[src/rtl/ram_req_ctrl_if.sv]
// Request, response and RAM-port bundle for ram_req_ctrl.
// The slave modport is the controller's view; the master modport is the environment's.
interface ram_req_ctrl_if #(
  parameter int DATA_WIDTH = 8,
  parameter int ADDR_WIDTH = 4
);
  logic                  req_valid;
  logic                  req_ready;
  logic                  req_we;
  logic [ADDR_WIDTH-1:0] req_addr;
  logic [DATA_WIDTH-1:0] req_wdata;
  logic                  rsp_valid;
  logic                  rsp_ready;
  logic [DATA_WIDTH-1:0] rsp_rdata;
  logic                  ram_en;
  logic                  ram_we;
  logic [ADDR_WIDTH-1:0] ram_addr;
  logic [DATA_WIDTH-1:0] ram_din;
  logic [DATA_WIDTH-1:0] ram_dout;

  modport slave (
    input  req_valid, req_we, req_addr, req_wdata, rsp_ready, ram_dout,
    output req_ready, rsp_valid, rsp_rdata, ram_en, ram_we, ram_addr, ram_din
  );

  modport master (
    output req_valid, req_we, req_addr, req_wdata, rsp_ready, ram_dout,
    input  req_ready, rsp_valid, rsp_rdata, ram_en, ram_we, ram_addr, ram_din
  );
endinterface

[src/rtl/ram_req_ctrl.sv]
// Owns the port of a single-port sync RAM: init sweep after reset/clr, then
// services a read/write request stream with a 2-entry in-order read response buffer.
module ram_req_ctrl #(
  parameter int                    DATA_WIDTH = 8,
  parameter int                    ADDR_WIDTH = 4,
  parameter logic [DATA_WIDTH-1:0] INIT_VAL   = '0
) (
  input  logic            clk,
  input  logic            rst_n,
  input  logic            clr,
  output logic            init_done,
  ram_req_ctrl_if.slave   bus
);

  typedef enum logic [1:0] {S_INIT, S_RUN, S_DRAIN} state_t;

  state_t                state, state_next;
  logic [ADDR_WIDTH-1:0] init_cnt;
  logic                  inflight;
  logic [DATA_WIDTH-1:0] buf_mem [2];
  logic                  wr_ptr, rd_ptr;
  logic [1:0]            rsp_count;
  logic                  rsp_pop, rsp_push, rd_accept, ready_c;
  logic [2:0]            credit;

  assign bus.rsp_valid = (rsp_count != 2'd0);
  assign bus.rsp_rdata = buf_mem[rd_ptr];
  assign bus.req_ready = ready_c;
  assign rsp_pop       = bus.rsp_valid && bus.rsp_ready;
  assign rsp_push      = inflight;
  // Occupancy once this cycle settles; a new read needs a free slot for its eventual capture.
  assign credit        = {1'b0, rsp_count} + {2'b00, inflight} - {2'b00, rsp_pop};

  always_comb begin
    state_next   = state;
    init_done    = 1'b0;
    ready_c      = 1'b0;
    bus.ram_en   = 1'b0;
    bus.ram_we   = 1'b0;
    bus.ram_addr = '0;
    bus.ram_din  = '0;
    case (state)
      S_INIT: begin
        bus.ram_en   = 1'b1;
        bus.ram_we   = 1'b1;
        bus.ram_addr = init_cnt;
        bus.ram_din  = INIT_VAL;
        if (&init_cnt) state_next = S_RUN;
      end
      S_RUN: begin
        init_done = 1'b1;
        if (clr) begin
          state_next = inflight ? S_DRAIN : S_INIT;
        end else begin
          ready_c = bus.req_we ? 1'b1 : (credit < 3'd2);
          if (bus.req_valid && ready_c) begin
            bus.ram_en   = 1'b1;
            bus.ram_we   = bus.req_we;
            bus.ram_addr = bus.req_addr;
            bus.ram_din  = bus.req_wdata;
          end
        end
      end
      S_DRAIN: state_next = S_INIT;
      default: state_next = S_INIT;
    endcase
    // The RAM has no reset of its own, so keep its port quiet while held in reset.
    if (!rst_n) begin
      bus.ram_en   = 1'b0;
      bus.ram_we   = 1'b0;
      bus.ram_addr = '0;
      bus.ram_din  = '0;
    end
  end

  assign rd_accept = bus.ram_en && !bus.ram_we && (state == S_RUN);

  always_ff @(posedge clk or negedge rst_n) begin
    if (!rst_n) begin
      state     <= S_INIT;
      init_cnt  <= '0;
      inflight  <= 1'b0;
      wr_ptr    <= 1'b0;
      rd_ptr    <= 1'b0;
      rsp_count <= 2'd0;
    end else begin
      state     <= state_next;
      init_cnt  <= (state == S_INIT) ? init_cnt + 1'b1 : '0;
      inflight  <= rd_accept;
      if (rsp_push) wr_ptr <= ~wr_ptr;
      if (rsp_pop)  rd_ptr <= ~rd_ptr;
      rsp_count <= rsp_count + {1'b0, rsp_push} - {1'b0, rsp_pop};
    end
  end

  always_ff @(posedge clk) begin
    if (rsp_push) buf_mem[wr_ptr] <= bus.ram_dout;
  end

endmodule

[src/flat_wrapper.sv]
// flat-port wrapper written by rule: the top's interface ports become plain ports
module ram_req_ctrl_flat 
#(
  parameter int                    DATA_WIDTH = 8,
  parameter int                    ADDR_WIDTH = 4,
  parameter logic [DATA_WIDTH-1:0] INIT_VAL   = '0
)
  (clk, rst_n, clr, init_done, bus_req_valid, bus_req_we, bus_req_addr, bus_req_wdata, bus_rsp_ready, bus_ram_dout, bus_req_ready, bus_rsp_valid, bus_rsp_rdata, bus_ram_en, bus_ram_we, bus_ram_addr, bus_ram_din);
  ram_req_ctrl_if #(.DATA_WIDTH(DATA_WIDTH), .ADDR_WIDTH(ADDR_WIDTH)) bus_i ();
  input  logic clk;
  input  logic rst_n;
  input  logic clr;
  output logic init_done;
  input wire logic [$bits(bus_i.req_valid)-1:0] bus_req_valid;
  input wire logic [$bits(bus_i.req_we)-1:0] bus_req_we;
  input wire logic [$bits(bus_i.req_addr)-1:0] bus_req_addr;
  input wire logic [$bits(bus_i.req_wdata)-1:0] bus_req_wdata;
  input wire logic [$bits(bus_i.rsp_ready)-1:0] bus_rsp_ready;
  input wire logic [$bits(bus_i.ram_dout)-1:0] bus_ram_dout;
  output wire logic [$bits(bus_i.req_ready)-1:0] bus_req_ready;
  output wire logic [$bits(bus_i.rsp_valid)-1:0] bus_rsp_valid;
  output wire logic [$bits(bus_i.rsp_rdata)-1:0] bus_rsp_rdata;
  output wire logic [$bits(bus_i.ram_en)-1:0] bus_ram_en;
  output wire logic [$bits(bus_i.ram_we)-1:0] bus_ram_we;
  output wire logic [$bits(bus_i.ram_addr)-1:0] bus_ram_addr;
  output wire logic [$bits(bus_i.ram_din)-1:0] bus_ram_din;
  assign bus_i.req_valid = bus_req_valid;
  assign bus_i.req_we = bus_req_we;
  assign bus_i.req_addr = bus_req_addr;
  assign bus_i.req_wdata = bus_req_wdata;
  assign bus_i.rsp_ready = bus_rsp_ready;
  assign bus_i.ram_dout = bus_ram_dout;
  assign bus_req_ready = bus_i.req_ready;
  assign bus_rsp_valid = bus_i.rsp_valid;
  assign bus_rsp_rdata = bus_i.rsp_rdata;
  assign bus_ram_en = bus_i.ram_en;
  assign bus_ram_we = bus_i.ram_we;
  assign bus_ram_addr = bus_i.ram_addr;
  assign bus_ram_din = bus_i.ram_din;
  ram_req_ctrl #(.DATA_WIDTH(DATA_WIDTH), .ADDR_WIDTH(ADDR_WIDTH), .INIT_VAL(INIT_VAL)) u_core (.clk(clk), .rst_n(rst_n), .clr(clr), .init_done(init_done), .bus(bus_i));
endmodule
[config.mk]
export PLATFORM = asap7
export DESIGN_NAME = ram_req_ctrl_flat
export DESIGN_NICKNAME = d
export VERILOG_FILES = /design/src/rtl/ram_req_ctrl_if.sv /design/src/rtl/ram_req_ctrl.sv /design/src/flat_wrapper.sv
export SDC_FILE = /design/constraint.sdc
export NUM_CORES = 1
export LEC_CHECK = 0
export ABC_AREA = 1
export BUFFER_PORTS_ARGS = -buffer_cell BUFx4_ASAP7_75t_R
export CELL_PAD_IN_SITES_DETAIL_PLACEMENT = 1
export CELL_PAD_IN_SITES_GLOBAL_PLACEMENT = 1
export CORE_MARGIN = 0.75
export CORE_UTILIZATION = 37
export CORNER = TC
export CTS_BUF_LIST = BUFx8_ASAP7_75t_R
export CTS_CLUSTER_DIAMETER = 5
export CTS_CLUSTER_SIZE = 25
export DETAILED_ROUTE_END_ITERATION = 8
export HOLD_SLACK_MARGIN = 2.0
export PLACE_DENSITY = 0.8
export SYNTH_ARGS = -nofsm -noshare
export SYNTH_HDL_FRONTEND = slang
export SYNTH_SLANG_ARGS = --single-unit
export TNS_END_PERCENT = 1
[constraint.sdc]
# times in ps, capacitances in fF
create_clock -name clk -period 256 [get_ports clk]
set_clock_uncertainty 20 [all_clocks]
set_input_delay 0 -clock clk [delete_from_list [all_inputs] [get_ports clk]]
set_output_delay 0 -clock clk [all_outputs]
set_load 5 [all_outputs]
==> metrics, run 1 <==
outcome=finished with violations; violated checks=setup timing; detailed-route wire length=548 µm; largest family of logic cells by synthesized area=simple AND/OR/NAND/NOR gates; Max VDD drop=4900 µV; fillers=432; I/O Buffers=50; Max-Cap Viols=0; Root Buffer=BUFx8; Bufs on Longest Clock Path=2; CP arrival=307 ps; post-synthesis adder-cell area fraction=0%; total global routing overflow=0; Simple-Gate Fraction of Synth Area=29.0%; Syn Area/Cell=0.134 µm²; final setup vio count=17; Cell Chain, Critical Path=BUFx6f, AND2x4, OAI21x1, AOI21x1, OAI21x1, BUFx3, AND4x2, BUFx6f; Pleak=34.6 nW; DP Area=29.3 µm²; # rows=27; M3 Wirelength=279 µm; Inst Count DP=278; setup ws final=-70.8 ps; Final nets=306; startpoint types=flop; first drt pass iteration count=2; CTS tree=done; CP max FO=6; Ports=51; critical path class=reg2out; share of cells above drive strength 1=59.9%; Critical Path Max Stage Delay=about 63 ps; synthesized cell area=21.2 µm²; PD cells=roughly 20000 nW/µm²; Seq/Total Area, Yosys=between 40% and 50%; Sink Count=27; worst skew pair latency=47 ps; Overall Global Routing Usage=8.45%; HPWL after DPL=330 µm; Logic pwr share=between 60% and 70%; global-route wire length before repair=approximately 870 µm; largest net degree at the start of global routing=17; post-synthesis register bit count=27; vias=1895; WL M2=between 200 and 250 µm; Critical Path RT=around 240 ps; net switching power=272 µW; die width=9.08 µm; fin area=34.4 µm²; Mapped Cells=158; Routed M4 length=35 µm; slowest CP cell=DFFASRHQNx1; Reg area=8.84 µm²; htree depth=1; post-synth cell types=23; antenna cell count=0; # DRC=0; CP Capture Type=primary output; initial DRC count=36; Routed WL per cell=1.65 µm; Fin. Hold Viols=0; GPL Wtd Cong=0.529; area added between synthesis and finish=62.1%; Layout Cells excl Fill=333; DIE AREA=82.4 µm²; P_int=418 µW; post-route ant nets=0; area share of xor/xnor cells in the synthesized design=around 2.3%; share of total power in the clock network=12.4%; drt via density=5.69; HP Class=in2reg; Tmin final=327 ps; unrepaired setup endpoints after global routing=true; core area=55.1 µm²; final worst path period share=128%; Worst Tran Pin Value=75.4 ps; Peak Freq=roughly 3100 MHz; Yosys Warn Count=1; switching share of power=39.4%; Initial Util=38.5%; Die Height=9.08 µm; area of the multi-input gates=11.0 µm²; Max-slew headroom=76.4%; TritonCTS Buffers=3; Max Slew Vio Count=0; vias in the first global route=1950; CTS clk-pin slew, worst paths=19 ps; compound-gate portion of the synthesized area=approximately 20%; Seq pwr share=26.2%
==> cells in the mapped netlist (all sizes together) <==
| library cell | n | area, µm² |
|---|---|---|
| INV | 15 | 0.656 |
| NAND2 | 21 | 1.90 |
| NAND3 | 2 | 0.321 |
| NOR2 | 6 | 0.525 |
| OR2 | 1 | 0.0875 |
| DFFHQN | 16 | 4.67 |
| DFFASRHQN | 11 | 4.17 |
| BUF | 9 | 0.773 |
| AND2 | 14 | 1.31 |
| TIEHI | 1 | 0.0437 |
| AO21 | 2 | 0.175 |
| AOI211 | 1 | 0.175 |
| OAI21 | 6 | 0.700 |
| AOI21 | 13 | 1.52 |
| AND4 | 9 | 1.05 |
| XOR2 | 3 | 0.481 |
| OA21 | 17 | 1.74 |
| OR3 | 4 | 0.350 |
| AND3 | 7 | 0.612 |
==> through the flow <==
stage	setup slack [ps]	utilization [%]	hold slack, ps	total power [mW]	setup TNS, ps
finish	-70.8	62.5	5.47	0.690	-1038
global route	-79.6	62.5	6.03	0.714	-1195
CTS	-65.7	61.8	3.44	0.677	-942
detailed placement	-13.4	53.2	-13.2	0.563	-179
global placement	-8.45	53.2	-13.1	0.561	-108
floorplan	-1.35	-	-41.2	0.448	-1.35
==> what timing repair did <==
| action | 4_1_cts | 5_1_grt |
|---|---|---|
| pin swaps | 5 | 6 |
| resized for setup | 31 | 1 |
| hold endpoints to repair | 31 | 0 |
| hold buffers | 43 | 0 |
| endpoints found under the setup margin | 16 | 18 |
| gates cloned | 1 | 0 |
| setup buffers | 3 | 4 |
==> final timing paths <==
check                                           from                    to  slack (ps)  depth (start not counted)
worst min register to register  u_core.buf_mem[0][3]  u_core.buf_mem[0][3]          45                          2
min in group asynchronous                      rst_n   u_core.rsp_count[1]           6                          5
worst max-delay path             u_core.rsp_count[1]        bus_ram_din[2]         -71                          8
worst min-delay path                   bus_req_valid       u_core.inflight           5                          4
worst max register to register   u_core.rsp_count[1]       u_core.inflight         -33                          8
max in group asynchronous                      rst_n       u_core.state[1]         190                          5
==> cell families after synthesis <==
family	Yosys count
buf+inv	24
xor+xnor	3
other cells	1
flops	27
compound gates	39
simple gates	64
==> power by group through the flow <==
stage	Clock [mW]	Combinational [mW]	Sequential (mW)
2_1_floorplan	0	0.269	0.179
3_3_place_gp	0	0.377	0.184
3_5_place_dp	0	0.378	0.184
4_1_cts	0.0836	0.413	0.180
5_1_grt	0.0895	0.441	0.183
6_report	0.0855	0.424	0.181
==> flip-flops by register name (all words and copies together), names as in the netlist <==
signal and flops:
u_core.wr_ptr 1, u_core.inflight 1, u_core.state 2, u_core.buf_mem 16
u_core.rsp_count 2, u_core.init_cnt 4, u_core.rd_ptr 1
==> critical path, delay by kind of cell, from the launching register on <==
kind	cells	cell delay (ps)
AO/OA/AOI/OAI	3	61
flip-flops	1	63
AND/OR/NAND/NOR	2	56
buffers and inverters	3	77
==> layer usage <==
layer,GRT usage (%),part of all wire (%),vias to the layer above
M2,18.3,38,1006
M6,0,0,0
M5,3.20,4.9,0
M4,1.40,6.4,39
M1,-,-,750
M7,0,0,-
M3,17.9,51,100
==> final cells by class <==
class / instances / share of cell area [%]
clock buffers: 3 / 1.52
tie cells: 11 / 1.40
repair buffers: 116 / 32.7
multi-input cells: 106 / 31.9
inverters: 15 / 1.99
clock inverters: 1 / 0.254
well taps: 54 / 4.57
flip-flops and latches: 27 / 25.7
==> layout by cell type (no fill, tap or decap), drive strengths merged <==
cell / n
OR3: 4
BUF: 119
DFFHQN: 16
NOR2: 6
NAND3: 2
XOR2: 3
OR2: 1
AOI211: 1
AOI21: 13
AND4: 9
NAND2: 21
AND2: 14
TIEHI: 11
AO21: 2
DFFASRHQN: 11
AND3: 7
OAI21: 6
OA21: 17
INV: 16
(Power assumes the default switching activity.)
==> run 2, diff against run 1 <==
--- a/config.mk
+++ b/config.mk
@@ -10,14 +10,14 @@
 export CELL_PAD_IN_SITES_DETAIL_PLACEMENT = 1
 export CELL_PAD_IN_SITES_GLOBAL_PLACEMENT = 1
 export CORE_MARGIN = 0.75
-export CORE_UTILIZATION = 37
+export CORE_UTILIZATION = 41
 export CORNER = TC
 export CTS_BUF_LIST = BUFx8_ASAP7_75t_R
 export CTS_CLUSTER_DIAMETER = 5
 export CTS_CLUSTER_SIZE = 25
 export DETAILED_ROUTE_END_ITERATION = 8
 export HOLD_SLACK_MARGIN = 2.0
-export PLACE_DENSITY = 0.8
+export PLACE_DENSITY = 0.83
 export SYNTH_ARGS = -nofsm -noshare
 export SYNTH_HDL_FRONTEND = slang
 export SYNTH_SLANG_ARGS = --single-unit
==> constraint.sdc (replaced) <==
# times in ps, capacitances in fF
create_clock -name clk -period 347 [get_ports clk]
set_clock_uncertainty 20 [all_clocks]
set_input_delay 104.1 -clock clk [delete_from_list [all_inputs] [get_ports clk]]
set_output_delay 104.1 -clock clk [all_outputs]
set_load 5 [all_outputs]
==> metrics, run 2 (synthesis gave the netlist of run 1 again) <==
CTS hold repair buffers=0; GPL Wtd Cong=between 0.5 and 0.6; critical path class=reg2out; DIE AREA=75.7 µm²; share of cells above drive strength 1=52.8%; # rows=26; first drt pass iteration count=3; area added between synthesis and finish=46.7%; Max-Cap Viols=0; Peak Freq=2310 MHz; initial DRC count=18; Sink Count=27; reg2reg path depth=7; critical path depth=8; total global routing overflow=0; Final nets=262; Max Slew Vio Count=0; most frequent cells in the layout=BUFx4, NAND2x1, OA21x2, BUFx3, BUFx6f; post-route ant nets=0; fillers=380; die width=8.70 µm; worst skew pair latency=47 ps; Largest Register=u_core.buf_mem; antenna cell count=0; Cell Chain, Critical Path=BUFx3, AOI21x1, AOI21x1, NOR2x1, OAI21x1, BUFx3, AND4x2, BUFx6f; buffers and inverters on the worst path=3; CTS clk-pin slew, worst paths=20 ps; CP Capture Type=primary output; startpoint types=flop; detailed-route wire length=506 µm; post-layout util=61.8%; global-route wire length before repair=between 800 and 900 µm; CTS tree=done; unrepaired setup endpoints after global routing=true; core area=50.4 µm²; Largest regs=u_core.buf_mem x16, u_core.init_cnt x4; final setup vio count=15; max FFs per register=16; Ports=51; Fin. Hold Viols=0; CP max FO=4; Routed WL per cell=between 1.5 and 2 µm; TritonCTS Buffers=3; Tmin final=433 ps; vias=1670; Max-slew headroom=53.8%; setup ws final=-86.4 ps; Critical Path RT=223 ps; area of the multi-input gates=roughly 11 µm²; PD cells=15700 nW/µm²; drt via density=5.82; CP arrival=309 ps; Top Family by Delay on Critical Path=buffers and inverters; Worst Hold Path Cells=2; Initial Util=42.1%; largest net degree at the start of global routing=17; Bufs on Longest Clock Path=2; Max VDD drop=around 3500 µV; slowest CP cell=DFFASRHQNx1; HPWL after DPL=about 400 µm; Final TNS setup=-1231 ps; I/O Buffers=50; final worst path period share=125%; Die Height=8.70 µm; Critical Path Max Stage Delay=70 ps; Overall Global Routing Usage=8.70%; Worst Tran Pin Value=148 ps; # DRC=0; violated checks=setup timing; Pleak=30.3 nW; Reg area=between 8 and 9 µm²; vias in the first global route=1784; Root Buffer=BUFx8; most common cell after layout, fill and taps aside=BUFx4; HP Class=reg2reg; worst hold slack=roughly 45 ps; htree depth=1; outcome=finished with violations
[run 2: changes by cell type in the layout (fill, tap and decap cells not counted)]
cell / delta
AND2x2: +1
AND2x4: -1
BUFx2: -43
BUFx4f: +3
BUFx6f: -4
INVx2: -1
INVx8: +1
NAND3x1: -1
NAND3x2: +1
[run 2: path summary, 6_finish.rpt]
kind	start	end	slack, ps
max reg2reg	u_core.rsp_count[1]	u_core.inflight	78
min reg2reg	u_core.buf_mem[0][0]	u_core.buf_mem[0][0]	45
min	u_core.buf_mem[0][0]	u_core.buf_mem[0][0]	45
max	u_core.rsp_count[1]	bus_ram_din[3]	-86
min in group asynchronous	rst_n	u_core.rd_ptr	52
max in group asynchronous	rst_n	u_core.init_cnt[3]	222
[run 2: repair_timing]
item | 4_1_cts | 5_1_grt
endpoints found under the hold margin | 0 | 0
setup buffers | 3 | 0
pin swaps | 10 | 0
endpoints found under the setup margin | 19 | 15
resized for setup | 31 | 0
cloned | 1 | 0
[run 2: area by class of cell]
class / count / share of cell area, %
Inverter: 15 / 2.48
Multi-Input combinational cell: 106 / 35.5
Timing Repair Buffer: 72 / 25.3
Clock buffer: 3 / 1.68
Sequential cell: 27 / 28.3
Tie cell: 11 / 1.54
Clock inverter: 1 / 0.281
Tap cell: 52 / 4.86
[run 2: report_power, final]
group          switching [mW]  internal (mW)  leakage (nW)
clock network          0.0303         0.0311         0.819
registers              0.0168          0.117          5.36
logic                   0.149          0.144          24.1
[run 2: worst register-to-register path, delay by kind of cell (launching register included)]
kind | cells | stage delay [ps]
flip-flops | 1 | 70
buffers and inverters | 2 | 55
AO/OA/AOI/OAI | 3 | 61
AND/OR/NAND/NOR | 2 | 47
[run 2: metrics by stage]
stage	cell area [µm²]	power [mW]	setup slack, ps	std cells
after floorplan	21.8	0.326	-20.4	168
after global placement	29.4	0.406	-78.2	279
after detailed placement	29.4	0.413	-85.6	279
after CTS	31.2	0.489	-82.4	287
after global routing	31.2	0.504	-99.4	287
final	31.2	0.488	-86.4	287
[run 2: routing by layer]
metal | routed length (µm) | GRT usage (%)
M5 | 29 | 4.20
M2 | 168 | 16.0
M3 | 285 | 20.1
M4 | 22 | 1.46
M7 | 0 | 0
M6 | 0 | 0
